**src/rtl/pwm_capture_pkg.sv**
```systemverilog
// pwm_capture_pkg: shared types and constants for the PWM capture block.
//   state_e       - capture FSM states (IDLE/HIGH/LOW), 2-bit encoding
//   CNT_W_DEFAULT - default counter/output width
//   sat_max()     - all-ones value for a counter of a given width
// Optional feature macro used by this block: PWM_CAPTURE_GLITCH_FILTER_EN.
package pwm_capture_pkg;

  localparam int CNT_W_DEFAULT = 8;

  typedef enum logic [1:0] {
    ST_IDLE = 2'd0,
    ST_HIGH = 2'd1,
    ST_LOW  = 2'd2
  } state_e;

  // Largest value a w-bit counter can hold; counters stick here, never wrap.
  function automatic logic [31:0] sat_max(input int unsigned w);
    return (32'd1 << w) - 32'd1;
  endfunction

endpackage

```
**src/rtl/pwm_capture_if.sv**
```systemverilog
// pwm_capture_if: control input, PWM line and measurement results.
//   en, pwm_in              - driven by the master (system / test side)
//   meas_high, meas_period  - last complete high time / period, CNT_W bits
//   meas_valid              - one-cycle strobe on each publish
//   stuck, stuck_level      - line-stopped flag and the level it stopped at
// Modports: master (drives en/pwm_in), slave (the capture block).
interface pwm_capture_if
  import pwm_capture_pkg::*;
#(
  parameter int CNT_W = CNT_W_DEFAULT
);

  logic             en;
  logic             pwm_in;
  logic [CNT_W-1:0] meas_high;
  logic [CNT_W-1:0] meas_period;
  logic             meas_valid;
  logic             stuck;
  logic             stuck_level;

  modport master (
    output en, pwm_in,
    input  meas_high, meas_period, meas_valid, stuck, stuck_level
  );

  modport slave (
    input  en, pwm_in,
    output meas_high, meas_period, meas_valid, stuck, stuck_level
  );

endinterface

```
**src/rtl/pwm_edge_detect.sv**
```systemverilog
// pwm_edge_detect: brings the asynchronous PWM line into the clk domain and
// produces single-cycle rise/fall pulses.
//   clk, rst - clock, synchronous active-high reset
//   pwm_in   - asynchronous PWM input
//   lvl      - clean synchronized (optionally filtered) level
//   rise     - lvl is 1 this cycle and was 0 last cycle
//   fall     - lvl is 0 this cycle and was 1 last cycle
// PWM_CAPTURE_GLITCH_FILTER_EN: adds a registered 3-sample majority filter
// after the synchronizer. Both edges get the same 2 extra cycles of delay,
// so measured widths are unaffected; 1-cycle glitches never reach lvl.
module pwm_edge_detect (
  input  logic clk,
  input  logic rst,
  input  logic pwm_in,
  output logic lvl,
  output logic rise,
  output logic fall
);

  logic sync1_q, sync1_d;
  logic sync2_q, sync2_d;
  logic prev_q,  prev_d;

`ifdef PWM_CAPTURE_GLITCH_FILTER_EN
  // Two older samples of sync2 plus the registered vote.
  logic s3_q, s3_d;
  logic s4_q, s4_d;
  logic filt_q, filt_d;

  always_comb begin
    s3_d   = sync2_q;
    s4_d   = s3_q;
    filt_d = (sync2_q & s3_q) | (sync2_q & s4_q) | (s3_q & s4_q);
  end

  always_ff @(posedge clk) begin
    if (rst) begin
      s3_q   <= 1'b0;
      s4_q   <= 1'b0;
      filt_q <= 1'b0;
    end else begin
      s3_q   <= s3_d;
      s4_q   <= s4_d;
      filt_q <= filt_d;
    end
  end

  assign lvl = filt_q;
`else
  assign lvl = sync2_q;
`endif

  always_comb begin
    sync1_d = pwm_in;
    sync2_d = sync1_q;
    prev_d  = lvl;
  end

  always_ff @(posedge clk) begin
    if (rst) begin
      sync1_q <= 1'b0;
      sync2_q <= 1'b0;
      prev_q  <= 1'b0;
    end else begin
      sync1_q <= sync1_d;
      sync2_q <= sync2_d;
      prev_q  <= prev_d;
    end
  end

  assign rise = lvl & ~prev_q;
  assign fall = ~lvl & prev_q;

endmodule

```
**src/rtl/pwm_capture.sv**
```systemverilog
// pwm_capture: measures period and high time of a PWM line in clk cycles.
// Publishes a registered period/high pair with a one-cycle valid strobe at
// every rising edge that closes a full period, and flags a line that has
// produced no rising edge for 2^CNT_W-1 cycles.
//   clk, rst - clock, synchronous active-high reset
//   bus      - pwm_capture_if.slave: en, pwm_in in; meas_high, meas_period,
//              meas_valid, stuck, stuck_level out
// Optional macro PWM_CAPTURE_GLITCH_FILTER_EN enables the input majority
// filter inside pwm_edge_detect.
module pwm_capture
  import pwm_capture_pkg::*;
#(
  parameter int CNT_W = CNT_W_DEFAULT
) (
  input logic         clk,
  input logic         rst,
  pwm_capture_if.slave bus
);

  localparam logic [CNT_W-1:0] CNT_MAX = CNT_W'(sat_max(CNT_W));
  localparam logic [CNT_W-1:0] CNT_ONE = CNT_W'(1);

  logic lvl, rise, fall;

  pwm_edge_detect u_edge (
    .clk    (clk),
    .rst    (rst),
    .pwm_in (bus.pwm_in),
    .lvl    (lvl),
    .rise   (rise),
    .fall   (fall)
  );

  state_e           state_q, state_d;
  logic [CNT_W-1:0] period_q, period_d;
  logic [CNT_W-1:0] high_q, high_d;
  logic [CNT_W-1:0] meas_period_q, meas_period_d;
  logic [CNT_W-1:0] meas_high_q, meas_high_d;
  logic             meas_valid_q, meas_valid_d;
  logic             stuck_q, stuck_d;
  logic             stuck_level_q, stuck_level_d;

  always_comb begin
    state_d       = state_q;
    period_d      = period_q;
    high_d        = high_q;
    meas_period_d = meas_period_q;
    meas_high_d   = meas_high_q;
    meas_valid_d  = 1'b0;
    stuck_d       = stuck_q;
    stuck_level_d = stuck_level_q;

    if (!bus.en) begin
      // Abandon any partial period; results and stuck flag are kept.
      state_d  = ST_IDLE;
      period_d = '0;
      high_d   = '0;
    end else if (rise) begin
      // A rise wins over a same-cycle timeout, so a saturated period is
      // still published. From IDLE there is no complete period yet.
      if (state_q != ST_IDLE) begin
        meas_period_d = period_q;
        meas_high_d   = high_q;
        meas_valid_d  = 1'b1;
      end
      state_d  = ST_HIGH;
      period_d = CNT_ONE;
      high_d   = CNT_ONE;
      stuck_d  = 1'b0;
    end else if (period_q == CNT_MAX) begin
      // No rise for the full counter range. Also fires from IDLE, which
      // catches lines stuck at 0% or 100% duty since power-up; restarting
      // the count re-arms the check and keeps stuck_level current.
      stuck_d       = 1'b1;
      stuck_level_d = lvl;
      state_d       = ST_IDLE;
      period_d      = '0;
      high_d        = '0;
    end else begin
      // period_q < CNT_MAX here, so this cannot wrap.
      period_d = period_q + CNT_ONE;
      case (state_q)
        ST_HIGH: begin
          if (fall) state_d = ST_LOW;
          else if (high_q != CNT_MAX) high_d = high_q + CNT_ONE;
        end
        default: ;
      endcase
    end
  end

  always_ff @(posedge clk) begin
    if (rst) begin
      state_q       <= ST_IDLE;
      period_q      <= '0;
      high_q        <= '0;
      meas_period_q <= '0;
      meas_high_q   <= '0;
      meas_valid_q  <= 1'b0;
      stuck_q       <= 1'b0;
      stuck_level_q <= 1'b0;
    end else begin
      state_q       <= state_d;
      period_q      <= period_d;
      high_q        <= high_d;
      meas_period_q <= meas_period_d;
      meas_high_q   <= meas_high_d;
      meas_valid_q  <= meas_valid_d;
      stuck_q       <= stuck_d;
      stuck_level_q <= stuck_level_d;
    end
  end

  assign bus.meas_period = meas_period_q;
  assign bus.meas_high   = meas_high_q;
  assign bus.meas_valid  = meas_valid_q;
  assign bus.stuck       = stuck_q;
  assign bus.stuck_level = stuck_level_q;

endmodule

```
**src/flat_wrapper.sv**
```systemverilog
// flat-port wrapper written by rule: the top's interface ports become plain ports
module pwm_capture_flat import pwm_capture_pkg::*;
#(
  parameter int CNT_W = CNT_W_DEFAULT
)
  (clk, rst, bus_en, bus_pwm_in, bus_meas_high, bus_meas_period, bus_meas_valid, bus_stuck, bus_stuck_level);
  pwm_capture_if #(.CNT_W(CNT_W)) bus_i ();
  input logic clk;
  input logic rst;
  input wire logic [$bits(bus_i.en)-1:0] bus_en;
  input wire logic [$bits(bus_i.pwm_in)-1:0] bus_pwm_in;
  output wire logic [$bits(bus_i.meas_high)-1:0] bus_meas_high;
  output wire logic [$bits(bus_i.meas_period)-1:0] bus_meas_period;
  output wire logic [$bits(bus_i.meas_valid)-1:0] bus_meas_valid;
  output wire logic [$bits(bus_i.stuck)-1:0] bus_stuck;
  output wire logic [$bits(bus_i.stuck_level)-1:0] bus_stuck_level;
  assign bus_i.en = bus_en;
  assign bus_i.pwm_in = bus_pwm_in;
  assign bus_meas_high = bus_i.meas_high;
  assign bus_meas_period = bus_i.meas_period;
  assign bus_meas_valid = bus_i.meas_valid;
  assign bus_stuck = bus_i.stuck;
  assign bus_stuck_level = bus_i.stuck_level;
  pwm_capture #(.CNT_W(CNT_W)) u_core (.clk(clk), .rst(rst), .bus(bus_i));
endmodule
```
**config.mk**
```make
export PLATFORM = ihp-sg13g2
export DESIGN_NAME = pwm_capture_flat
export DESIGN_NICKNAME = d
export VERILOG_FILES = /design/src/rtl/pwm_capture_pkg.sv /design/src/rtl/pwm_capture_if.sv /design/src/rtl/pwm_edge_detect.sv /design/src/rtl/pwm_capture.sv /design/src/flat_wrapper.sv
export SDC_FILE = /design/constraint.sdc
export NUM_CORES = 1
export LEC_CHECK = 0
export BUFFER_PORTS_ARGS = -buffer_cell sg13g2_buf_2
export CAP_MARGIN = 10
export CORE_MARGIN = 24
export CORE_UTILIZATION = 45
export CTS_CLUSTER_DIAMETER = 150
export DETAILED_ROUTE_END_ITERATION = 7
export PLACE_DENSITY_LB_ADDON = 0.05
export SYNTH_ARGS = -nofsm -noshare
export SYNTH_HDL_FRONTEND = slang
export SYNTH_SLANG_ARGS = --single-unit
```
**constraint.sdc**
```tcl
create_clock -name clk -period 2.62 [get_ports clk]
set_input_delay 0.262 -clock clk [delete_from_list [all_inputs] [get_ports clk]]
set_output_delay 0.262 -clock clk [all_outputs]
set_load 0.05 [all_outputs]
```
==> impl_metrics.csv, run 1 <==
group,metric,value,unit
detailed_routing,wl_metal4,49,um
logic_synthesis,synthCells,191,
sta,slew_headroom,85.7,%
global_route,grt_first_pass_wirelength,8.34,mm
critical_path,crit_required,2.71,ns
power_and_ir_drop,totalPowerFinal,1110,uW
final_layout,antennaDiodeCount,0,
detailed_routing,metal2_length,2.45,mm
sta,final.period_utilization,46.8,%
critical_path,reg2reg_depth,5,
power_and_ir_drop,power_switching,152,uW
final_layout,ff_latch_area,1960,um2
sta,finalClockSkew,0.00659,ns
detailed_routing,vias_per_cell,5.21,
power_and_ir_drop,p_leak,0.209,uW
logic_synthesis,synth-seq-area-share,58.4,%
placed_design,dp_cells,252,
sta,maxSlewViolCount,0,
floorplanning,ios,23,
power_and_ir_drop,p_clk_share,23.2,%
sta,grt_setup_unrepaired,"false",
final_layout,final_cells,261,
clocking,cts_resized,0,
logic_synthesis,synth_top_area_share,58.4,%
critical_path,timing.rr.end,"u_core.high_q[6]",
critical_path,crit_type,"flip-flop to flip-flop",
sta,max_clock_freq,815,MHz
clocking,ctsHoldBuffers,0,
outcome,outcome,"completed",
logic_synthesis,yosys_warnings,1,
clocking,numCtsBuffers,9,
detailed_routing,drc,0,
placed_design,dp_hpwl,3.93,mm
clocking,clockBufferDepth,2,
sta,fin_crit,1.23,ns
min_path,hp-class,"input port to flip-flop",
detailed_routing,routedWlPerCell,19.6,um
global_route,first_global_vias,1418,
run,max_cap_violations,0,
final_layout,nets,267,
critical_path,critPathCaptureType,"flip-flop",
clocking,cts_tree,"done",
logic_synthesis,synth-seq-cells,40,
power_and_ir_drop,peakVddDrop,1.92,mV
clocking,path_clk_slew,0.04,ns
detailed_routing,totalWireLength,5.12,mm
global_route,antenna_found_initial,0,
logic_synthesis,synthesis.area,3360,um2
placed_design,dp_slack,1.30,ns
global_route,overflow,0,
logic_synthesis,ys_types,29,
critical_path,critPathArrivalTime,1.32,ns
min_path,hold_end,"u_core.u_edge.sync1_q",
floorplanning,die_h,134,um
min_path,whs_path_depth,2,
sta,hold_viol,0,
global_route,grt_use_total,4.26,%
floorplanning,initial_core_util,47.0,%
floorplanning,die_x,134,um
logic_synthesis,avgSynthCellArea,17.6,um2
logic_synthesis,synthFlopType,"dfrbpq_1",
sta,tightest_slew,0.358,ns
clocking,htreeDepth,3,
detailed_routing,drtIter0Drc,49,
logic_synthesis,synth_common_cells,"dfrbpq_1 (40), nand2_1 (39), a21oi_1 (27)",
detailed_routing,first_pass_iters,4,
floorplanning,core,7150,um2
power_and_ir_drop,switching_share,13.7,%
final_layout,multi_input_area,1240,um2
sta,finalSetupTns,0,ns
min_path,min_from,"bus_pwm_in",
detailed_routing,wl_metal3,2.61,mm
placed_design,routabilityCongestion,0.496,
critical_path,start_kind,"flip-flop",
placed_design,io_buffers,22,
clocking,insertion_delay,0.23,ns
clocking,cts_root_buf,"buf_4",
logic_synthesis,yosysTopAreaCell,"dfrbpq_1",
final_layout,nFillCells,432,
floorplanning,dieArea,18100,um2
power_and_ir_drop,seqPwrFrac,74.7,%
critical_path,ff2ff_setup_slack,1.39,ns
final_layout,drive_gt1_share,13.0,%
logic_synthesis,synthMostInstantiatedCell,"dfrbpq_1",
sta,setup_slack,1.39,ns
clocking,clkSinkCount,40,
final_layout,area_growth,16.8,%
clocking,cts_setup_buffers,0,
sta,setup-violations-final,0,
power_and_ir_drop,power_density,284,nW/um2
floorplanning,rows,22,
detailed_routing,antenna_left,0,
critical_path,crit_fanout,8,
logic_synthesis,synth_area_leaders,"dfrbpq_1 (58%), nand2_1 (8.4%), a21oi_1 (7.3%)",
detailed_routing,routed-via-count,1361,
global_route,grt_max_degree,9,
power_and_ir_drop,pwr-share-comb,2.1,%
floorplanning,taps,0,
power_and_ir_drop,intPower,960,uW
sta,drv_fanout,0,
critical_path,reg2reg_from,"u_core.period_q[0]",
## layer usage
metal / vias to the layer above / share of wire (%) / GRT usage (%)
Metal1: 773 / - / -
Metal2: 580 / 48 / 9.10
Metal3: 8 / 51 / 8.01
Metal4: 0 / 0.96 / 0
Metal5: - / 0 / 0
## kinds of logic after synthesis
family / Yosys count / synth area share, %
and+or+nand+nor: 99 / 25.8
buffers and inverters: 15 / 4.38
muxes: 1 / 0.541
DFF: 40 / 58.4
xor gates and xnor gates: 6 / 2.59
other: 1 / 0.216
AOI/OAI and AO/OA: 29 / 8.11
## flip-flops by register name, indices dropped and copies added, names as in the netlist
register / count
u_core.u_edge.lvl: 1
u_core.bus.stuck: 1
u_core.bus.stuck_level: 1
u_core.u_edge.sync1_q: 1
u_core.state_q: 2
u_core.bus.meas_high: 8
u_core.period_q: 8
u_core.high_q: 8
u_core.bus.meas_period: 8
u_core.bus.meas_valid: 1
u_core.u_edge.prev_q: 1
## power by group through the flow
stage | clock (uW) | combinational [uW] | sequential (uW)
finish | 258 | 23.0 | 831
global route | 290 | 26.7 | 831
CTS | 267 | 22.5 | 831
detailed placement | 0 | 22.5 | 842
global placement | 0 | 22.0 | 842
floorplan | 0 | 18.3 | 841
## cell type report
type                       count  area share [%]
inverter                       7           0.972
clock buffer                   9            3.33
sequential                    40            50.0
multi-input combinational    135            31.7
tie                           40            7.41
timing repair buffer          30            6.57
## placed cells by master (no fill, tap or decap), types with 3 or more instances in the layout
master and count:
inv_1 7, dfrbpq_1 40, and4_1 4, buf_2 22, buf_4 9, nor2_1 15, a21oi_1 27, nand2b_1 3
xor2_1 4, and3_1 3, nor3_1 7, nand2_1 39, nand3_1 9, tiehi 40, nor2b_1 7, nand4_1 3
buf_1 8
## critical path, cell delays in order, from the launching register on
cell and delay [ns]:
dfrbpq_1 0.24, nand4_1 0.10, or2_1 0.12, nand3_1 0.28, buf_1 0.23, nor3_1 0.13
## metrics by stage
| step | hold WS, ns | util (%) | instance area (um2) |
|---|---|---|---|
| 3_5_place_dp | 0.257 | 53.0 | 3790 |
| 5_1_grt | 0.165 | 54.9 | 3920 |
| 2_1_floorplan | 0.246 | - | 3640 |
| 3_3_place_gp | 0.252 | 53.0 | 3790 |
| 4_1_cts | 0.178 | 54.9 | 3920 |
| 6_report | 0.186 | 54.9 | 3920 |
## how the worst max path moves through the flow
stage,start,to,slack (ns),cells after the start
finish,u_core.period_q[0],u_core.high_q[6],1.39,5
detailed placement,bus_en,u_core.high_q[6],1.30,5
floorplan,u_core.high_q[0],u_core.high_q[6],1.71,4
global placement,bus_en,u_core.high_q[5],1.39,5
CTS,u_core.period_q[0],u_core.high_q[6],1.36,5
global route,u_core.period_q[0],u_core.high_q[4],1.24,5
(Power assumes the default switching activity.)
==> run 2: changes to the inputs <==
--- a/config.mk
+++ b/config.mk
@@ -5,6 +5,7 @@
 export SDC_FILE = /design/constraint.sdc
 export NUM_CORES = 1
 export LEC_CHECK = 0
+export ABC_AREA = 1
 export BUFFER_PORTS_ARGS = -buffer_cell sg13g2_buf_2
 export CAP_MARGIN = 10
 export CORE_MARGIN = 24
==> constraint.sdc (replaced) <==
create_clock -name clk -period 1.2 [get_ports clk]
set_input_delay 0.12 -clock clk [delete_from_list [all_inputs] [get_ports clk]]
set_output_delay 0.12 -clock clk [all_outputs]
set_load 0.05 [all_outputs]
==> run 2 against run 1 <==
  * Synthesized area down 3.6%
  * Combinational power grew to 2.6 times the previous value
  * Count of clock-buffer cells in the layout did not move
  * Largest cell class unchanged
  * Total power rose by 120%
  * Critical path depth grew 4
  * Flip-flop and latch count unchanged
  * Maximum frequency rose by 14%
  * Non-clock buffer count grew 8
  * Worst hold slack worse by 0.14 ns
  * Sequential share of layout area up 0.49 points
==> impl_metrics.csv, run 2 <==
group,metric,value,unit
outcome,outcome,"completed",
power_and_ir_drop,totalPowerFinal,2430,uW
critical_path,critPathCaptureType,"flip-flop",
critical_path,crit_start,"u_core.u_edge.lvl",
floorplanning,die_h,133,um
logic_synthesis,synthCells,198,
logic_synthesis,synth_common_cells,"dfrbpq_1 (40), inv_1 (39), nor2_1 (24)",
power_and_ir_drop,peakVddDrop,4.62,mV
sta,finalSetupTns,0,ns
critical_path,worstPathCellList,"inv_1 > nor2_1 > inv_1 > nor2_1 > o21ai_1 > buf_4 > buf_1 > o21ai_1 > a21oi_1",
final_layout,nFillCells,395,
detailed_routing,antenna_left,0,
logic_synthesis,synthMostInstantiatedCell,"dfrbpq_1",
floorplanning,rows,21,
critical_path,start_kind,"flip-flop",
global_route,grt_use_total,4.18,%
run,max_cap_violations,0,
clocking,path_clk_slew,0.04,ns
detailed_routing,vias_per_cell,4.87,
final_layout,layout_common_cells,"dfrbpq_1 (40), tiehi (40), inv_1 (39)",
global_route,antenna_found_initial,0,
sta,slew_headroom,93.8,%
final_layout,antennaDiodeCount,0,
sta,setup_slack,0.122,ns
placed_design,dp_slack,0.0671,ns
final_layout,ff_latch_area,1960,um2
logic_synthesis,synthFlopType,"dfrbpq_1",
sta,finalClockSkew,0.00311,ns
clocking,cts_tree,"done",
sta,drv_fanout,0,
logic_synthesis,yosysTopAreaCell,"dfrbpq_1",
clocking,htreeDepth,3,
final_layout,drive_gt1_share,12.3,%
floorplanning,ios,23,
final_layout,fin_util,57.9,%
floorplanning,die_x,133,um
global_route,overflow,0,
clocking,numCtsBuffers,9,
global_route,first_global_vias,1402,
power_and_ir_drop,p_leak,0.185,uW
logic_synthesis,synth-seq-area-share,60.5,%
logic_synthesis,ys_types,17,
clocking,clkSinkCount,40,
logic_synthesis,synth_top_area_share,60.5,%
logic_synthesis,synth-seq-cells,40,
detailed_routing,drtIter0Drc,46,
critical_path,crit_type,"flip-flop to flip-flop",
sta,maxSlewViolCount,0,
min_path,hp-class,"input port to flip-flop",
final_layout,nets,283,
sta,hold_viol,0,
placed_design,dp_hpwl,3.87,mm
critical_path,max_stage_delay,0.19,ns
floorplanning,core,6710,um2
detailed_routing,drc,0,
logic_synthesis,synthesis.area,3240,um2
floorplanning,taps,0,
critical_path,critPathCapture,"u_core.bus.meas_high[4]",
sta,tightest_slew,0.156,ns
logic_synthesis,avgSynthCellArea,16.3,um2
power_and_ir_drop,power_density,625,nW/um2
logic_synthesis,yosys_warnings,1,
clocking,clockBufferDepth,2,
critical_path,reg2reg_from,"u_core.u_edge.lvl",
floorplanning,dieArea,17600,um2
detailed_routing,first_pass_iters,4,
placed_design,io_buffers,22,
placed_design,routabilityCongestion,0.500,
final_layout,multi_input_area,965,um2
critical_path,crit_fanout,8,
final_layout,area_growth,19.9,%
logic_synthesis,synth_area_leaders,"dfrbpq_1 (61%), inv_1 (6.6%), a21oi_1 (6.4%)",
critical_path,critPathArrivalTime,1.18,ns
critical_path,timing.rr.end,"u_core.bus.meas_high[4]",
sta,setup-violations-final,0,
floorplanning,initial_core_util,48.3,%
critical_path,ff2ff_setup_slack,0.12,ns
clocking,ctsHoldBuffers,0,
critical_path,slowest_stage,"dfrbpq_1",
sta,grt_setup_unrepaired,"false",
sta,max_clock_freq,927,MHz
detailed_routing,routed-via-count,1348,
detailed_routing,routedWlPerCell,17.5,um
sta,fin_crit,1.08,ns
clocking,insertion_delay,0.22,ns
sta,final.period_utilization,89.9,%
detailed_routing,totalWireLength,4.84,mm
global_route,grt_first_pass_wirelength,8.06,mm
critical_path,crit_required,1.30,ns
global_route,grt_max_degree,9,
clocking,cts_root_buf,"buf_4",
critical_path,reg2reg_depth,9,
[run 2: changes by cell type in the layout (fill, tap and decap cells not counted), sizes merged, moves of 8 or more]
cell and delta:
inv +32, nor3 +13, nor2 +9, buf +8
nand2 -31, o21ai +18
[run 2: routing by layer]
layer	wire length (um)	global-route usage [%]	part of all wire (%)
Metal2	2380	9.30	49
Metal3	2430	7.59	50
Metal4	33	0	0.68
Metal5	0	0	0
[run 2: cell type report]
type	instances	share of cell area, %
flip-flops and latches	40	50.5
multi-input cells	111	24.9
repair buffers	38	8.32
tie cells	40	7.48
inverters	39	5.47
clock buffers	9	3.37
[run 2: critical path, delay by kind of cell (launching register included)]
kind	cells	cell delay, ns
flip-flops	1	0.19
buffers and inverters	4	0.37
AO/OA/AOI/OAI	3	0.23
AND/OR/NAND/NOR	2	0.19
[run 2: worst min path at each step]
stage | depth (start not counted) | to | startpoint | slack [ns]
floorplan | 1 | u_core.u_edge.lvl | rst | 0.17
global placement | 1 | u_core.u_edge.lvl | u_core.u_edge.sync1_q | 0.26
detailed placement | 1 | u_core.u_edge.lvl | u_core.u_edge.sync1_q | 0.26
CTS | 2 | u_core.u_edge.sync1_q | bus_pwm_in | 0.04
global route | 2 | u_core.u_edge.sync1_q | bus_pwm_in | 0.02
finish | 2 | u_core.u_edge.sync1_q | bus_pwm_in | 0.05
[run 2: stage by stage]
| step | instance area [um2] | hold slack, ns | cells |
|---|---|---|---|
| after floorplan | 3520 | 0.173 | 237 |
| after global placement | 3740 | 0.261 | 267 |
| after detailed placement | 3740 | 0.259 | 267 |
| after CTS | 3870 | 0.0375 | 276 |
| after global routing | 3880 | 0.0179 | 277 |
| final | 3880 | 0.0459 | 277 |
[run 2: where the power goes]
| group | internal, uW | switching [uW] | total (uW) |
|---|---|---|---|
| registers | 1810 | 3.72 | 1820 |
| clock network | 274 | 276 | 550 |
| logic | 15.2 | 44.1 | 59.3 |
[run 2: timing repair]
item | 4_1_cts | 5_1_grt
setup buffers | 0 | 1
resized for setup | 0 | 0
setup endpoints to repair | 0 | 11
[run 2: cell families after synthesis]
kind of cell / synth area share (%)
buffers and inverters: 9.42
AO/OA/AOI/OAI: 11.5
flip-flops: 60.5
other: 0.224
AND/OR/NAND/NOR: 18.3
==> run 3: changes to the inputs <==
--- a/config.mk
+++ b/config.mk
@@ -8,7 +8,6 @@
 export ABC_AREA = 1
 export BUFFER_PORTS_ARGS = -buffer_cell sg13g2_buf_2
 export CAP_MARGIN = 10
-export CORE_MARGIN = 24
 export CORE_UTILIZATION = 45
 export CTS_CLUSTER_DIAMETER = 150
 export DETAILED_ROUTE_END_ITERATION = 7
==> run 3 against run 2 <==
  * Wire length decreased by 1.2%
  * Via count unchanged
  * Sequential power about the same
  * Sequential share of layout area decreased by 0.58 points
  * Total power increased by 0.84%
  * Clock power increased by 3%
  * Critical endpoint is now u_core.bus.meas_period[4]
  * Combinational power increased by 3.9%
  * Clock skew increased by 0.00075 ns
  * First-iteration DRC count decreased by 33%
  * Final cell count increased by 2.2%
==> impl_metrics.csv, run 3 (synthesis results as in run 2) <==
group,metric,value,unit
final_layout,fin_util,56.0,%
final_layout,nets,289,
detailed_routing,drc,0,
final_layout,drive_gt1_share,14.1,%
sta,setup-violations-final,0,
floorplanning,core,7030,um2
clocking,htreeDepth,3,
final_layout,antennaDiodeCount,0,
sta,slew_headroom,92.6,%
global_route,antenna_found_initial,0,
sta,drv_fanout,0,
global_route,grt_first_pass_wirelength,8.12,mm
run,max_cap_violations,0,
power_and_ir_drop,power_density,622,nW/um2
clocking,clockBufferDepth,2,
final_layout,final_cells,283,
floorplanning,die_h,120,um
placed_design,routabilityCongestion,0.468,
floorplanning,rows,22,
critical_path,crit_fanout,7,
placed_design,io_buffers,22,
global_route,first_global_vias,1472,
critical_path,start_kind,"flip-flop",
min_path,min_from,"bus_pwm_in",
global_route,overflow,0,
clocking,insertion_delay,0.23,ns
clocking,numCtsBuffers,9,
clocking,cts_tree,"done",
critical_path,crit_family,"buffers and inverters",
detailed_routing,wl_metal3,2.33,mm
placed_design,dp_hpwl,3.69,mm
sta,finalClockSkew,0.00387,ns
global_route,grt_max_degree,9,
sta,max_clock_freq,914,MHz
critical_path,critPathBufInv,4,
placed_design,dp_cells,271,
final_layout,area_growth,21.5,%
sta,fin_crit,1.09,ns
power_and_ir_drop,p_leak,0.201,uW
floorplanning,taps,0,
critical_path,crit_type,"flip-flop to flip-flop",
detailed_routing,totalWireLength,4.79,mm
detailed_routing,wl_metal4,18,um
floorplanning,initial_core_util,46.1,%
critical_path,crit_required,1.31,ns
critical_path,max_stage_delay,0.19,ns
critical_path,critPathCaptureType,"flip-flop",
final_layout,ff_latch_area,1960,um2
detailed_routing,first_pass_iters,4,
detailed_routing,antenna_left,0,
detailed_routing,routed-via-count,1348,
floorplanning,die_x,120,um
final_layout,mostFrequentLayoutCell,"tiehi",
clocking,path_clk_slew,0.04,ns
sta,finalSetupTns,0,ns
critical_path,worstPathCellList,"inv_1 > nor2_2 > inv_1 > nor2_2 > o21ai_1 > buf_2 > buf_1 > o21ai_1 > a21oi_1",
final_layout,nFillCells,428,
sta,hold_viol,0,
critical_path,critPathArrivalTime,1.20,ns
clocking,ctsHoldBuffers,0,
critical_path,crit_start,"u_core.u_edge.lvl",
floorplanning,ios,23,
power_and_ir_drop,peakVddDrop,2.48,mV
sta,maxSlewViolCount,0,
sta,tightest_slew,0.184,ns
final_layout,multi_input_area,973,um2
critical_path,reg2reg_from,"u_core.u_edge.lvl",
detailed_routing,metal2_length,2.44,mm
sta,final.period_utilization,91.1,%
floorplanning,dieArea,14400,um2
critical_path,slowest_stage,"dfrbpq_1",
min_path,hp-class,"input port to flip-flop",
outcome,outcome,"completed",
detailed_routing,vias_per_cell,4.76,
clocking,cts_root_buf,"buf_4",
clocking,clkSinkCount,40,
detailed_routing,drtIter0Drc,31,
global_route,grt_use_total,5.26,%
final_layout,layout_common_cells,"tiehi (40), inv_1 (39), dfrbpq_1 (38)",
detailed_routing,routedWlPerCell,16.9,um
-- run 3: changes by cell type in the layout (fill, tap and decap cells not counted), sizes merged --
cell  previous run  this run
buf             47        53
-- run 3: worst reg2reg max path, stage delays in order, from the launching register on --
cell and delay [ns]:
dfrbpq_1 0.19, inv_1 0.06, nor2_2 0.08, inv_1 0.09, nor2_2 0.07, o21ai_1 0.09
buf_2 0.13, buf_1 0.11, o21ai_1 0.11, a21oi_1 0.05
-- run 3: final cells by class --
cell class,instances,area share (%)
Clock buffer,9,3.32
Inverter,39,5.40
Multi-Input combinational cell,111,24.7
Sequential cell,40,49.9
Tie cell,40,7.38
Timing Repair Buffer,44,9.27
-- run 3: per-layer routing --
| metal | share of wire [%] | up-vias | global-route usage [%] |
|---|---|---|---|
| Metal1 | - | 794 | - |
| Metal2 | 51 | 547 | 12.5 |
| Metal3 | 49 | 7 | 8.96 |
| Metal4 | 0.38 | 0 | 0 |
| Metal5 | 0 | - | 0 |
-- run 3: worst paths after layout --
| check | to | cells after the start | slack (ns) |
|---|---|---|---|
| worst max-delay path | u_core.bus.meas_period[4] | 9 | 0.11 |
| worst min-delay path | u_core.u_edge.sync1_q | 2 | 0.04 |
| worst max register to register | u_core.bus.meas_period[4] | 9 | 0.11 |
| worst min register to register | u_core.u_edge.lvl | 1 | 0.27 |
-- run 3: what timing repair did --
action / 4_1_cts / 5_1_grt
setup buffers: 0 / 3
endpoints found under the setup margin: 0 / 17
resized for setup: 0 / 6
-- run 3: where the power goes --
group          switching [uW]  total (uW)  internal [uW]
Sequential               3.82        1820           1810
Combinational            45.6        61.6           16.0
Clock                     294         568            275
Total                     343        2450           2100
-- run 3: per-stage QoR --
step	setup slack [ns]	instance area, um2	hold WS, ns	power [uW]
after detailed placement	0.0523	3770	0.254	1900
after global placement	0.0230	3770	0.249	1900
after CTS	0.0404	3900	0.0274	2470
after floorplan	0.208	3520	0.173	1880
final	0.106	3930	0.0381	2450
after global routing	-0.0180	3930	0.0137	2540
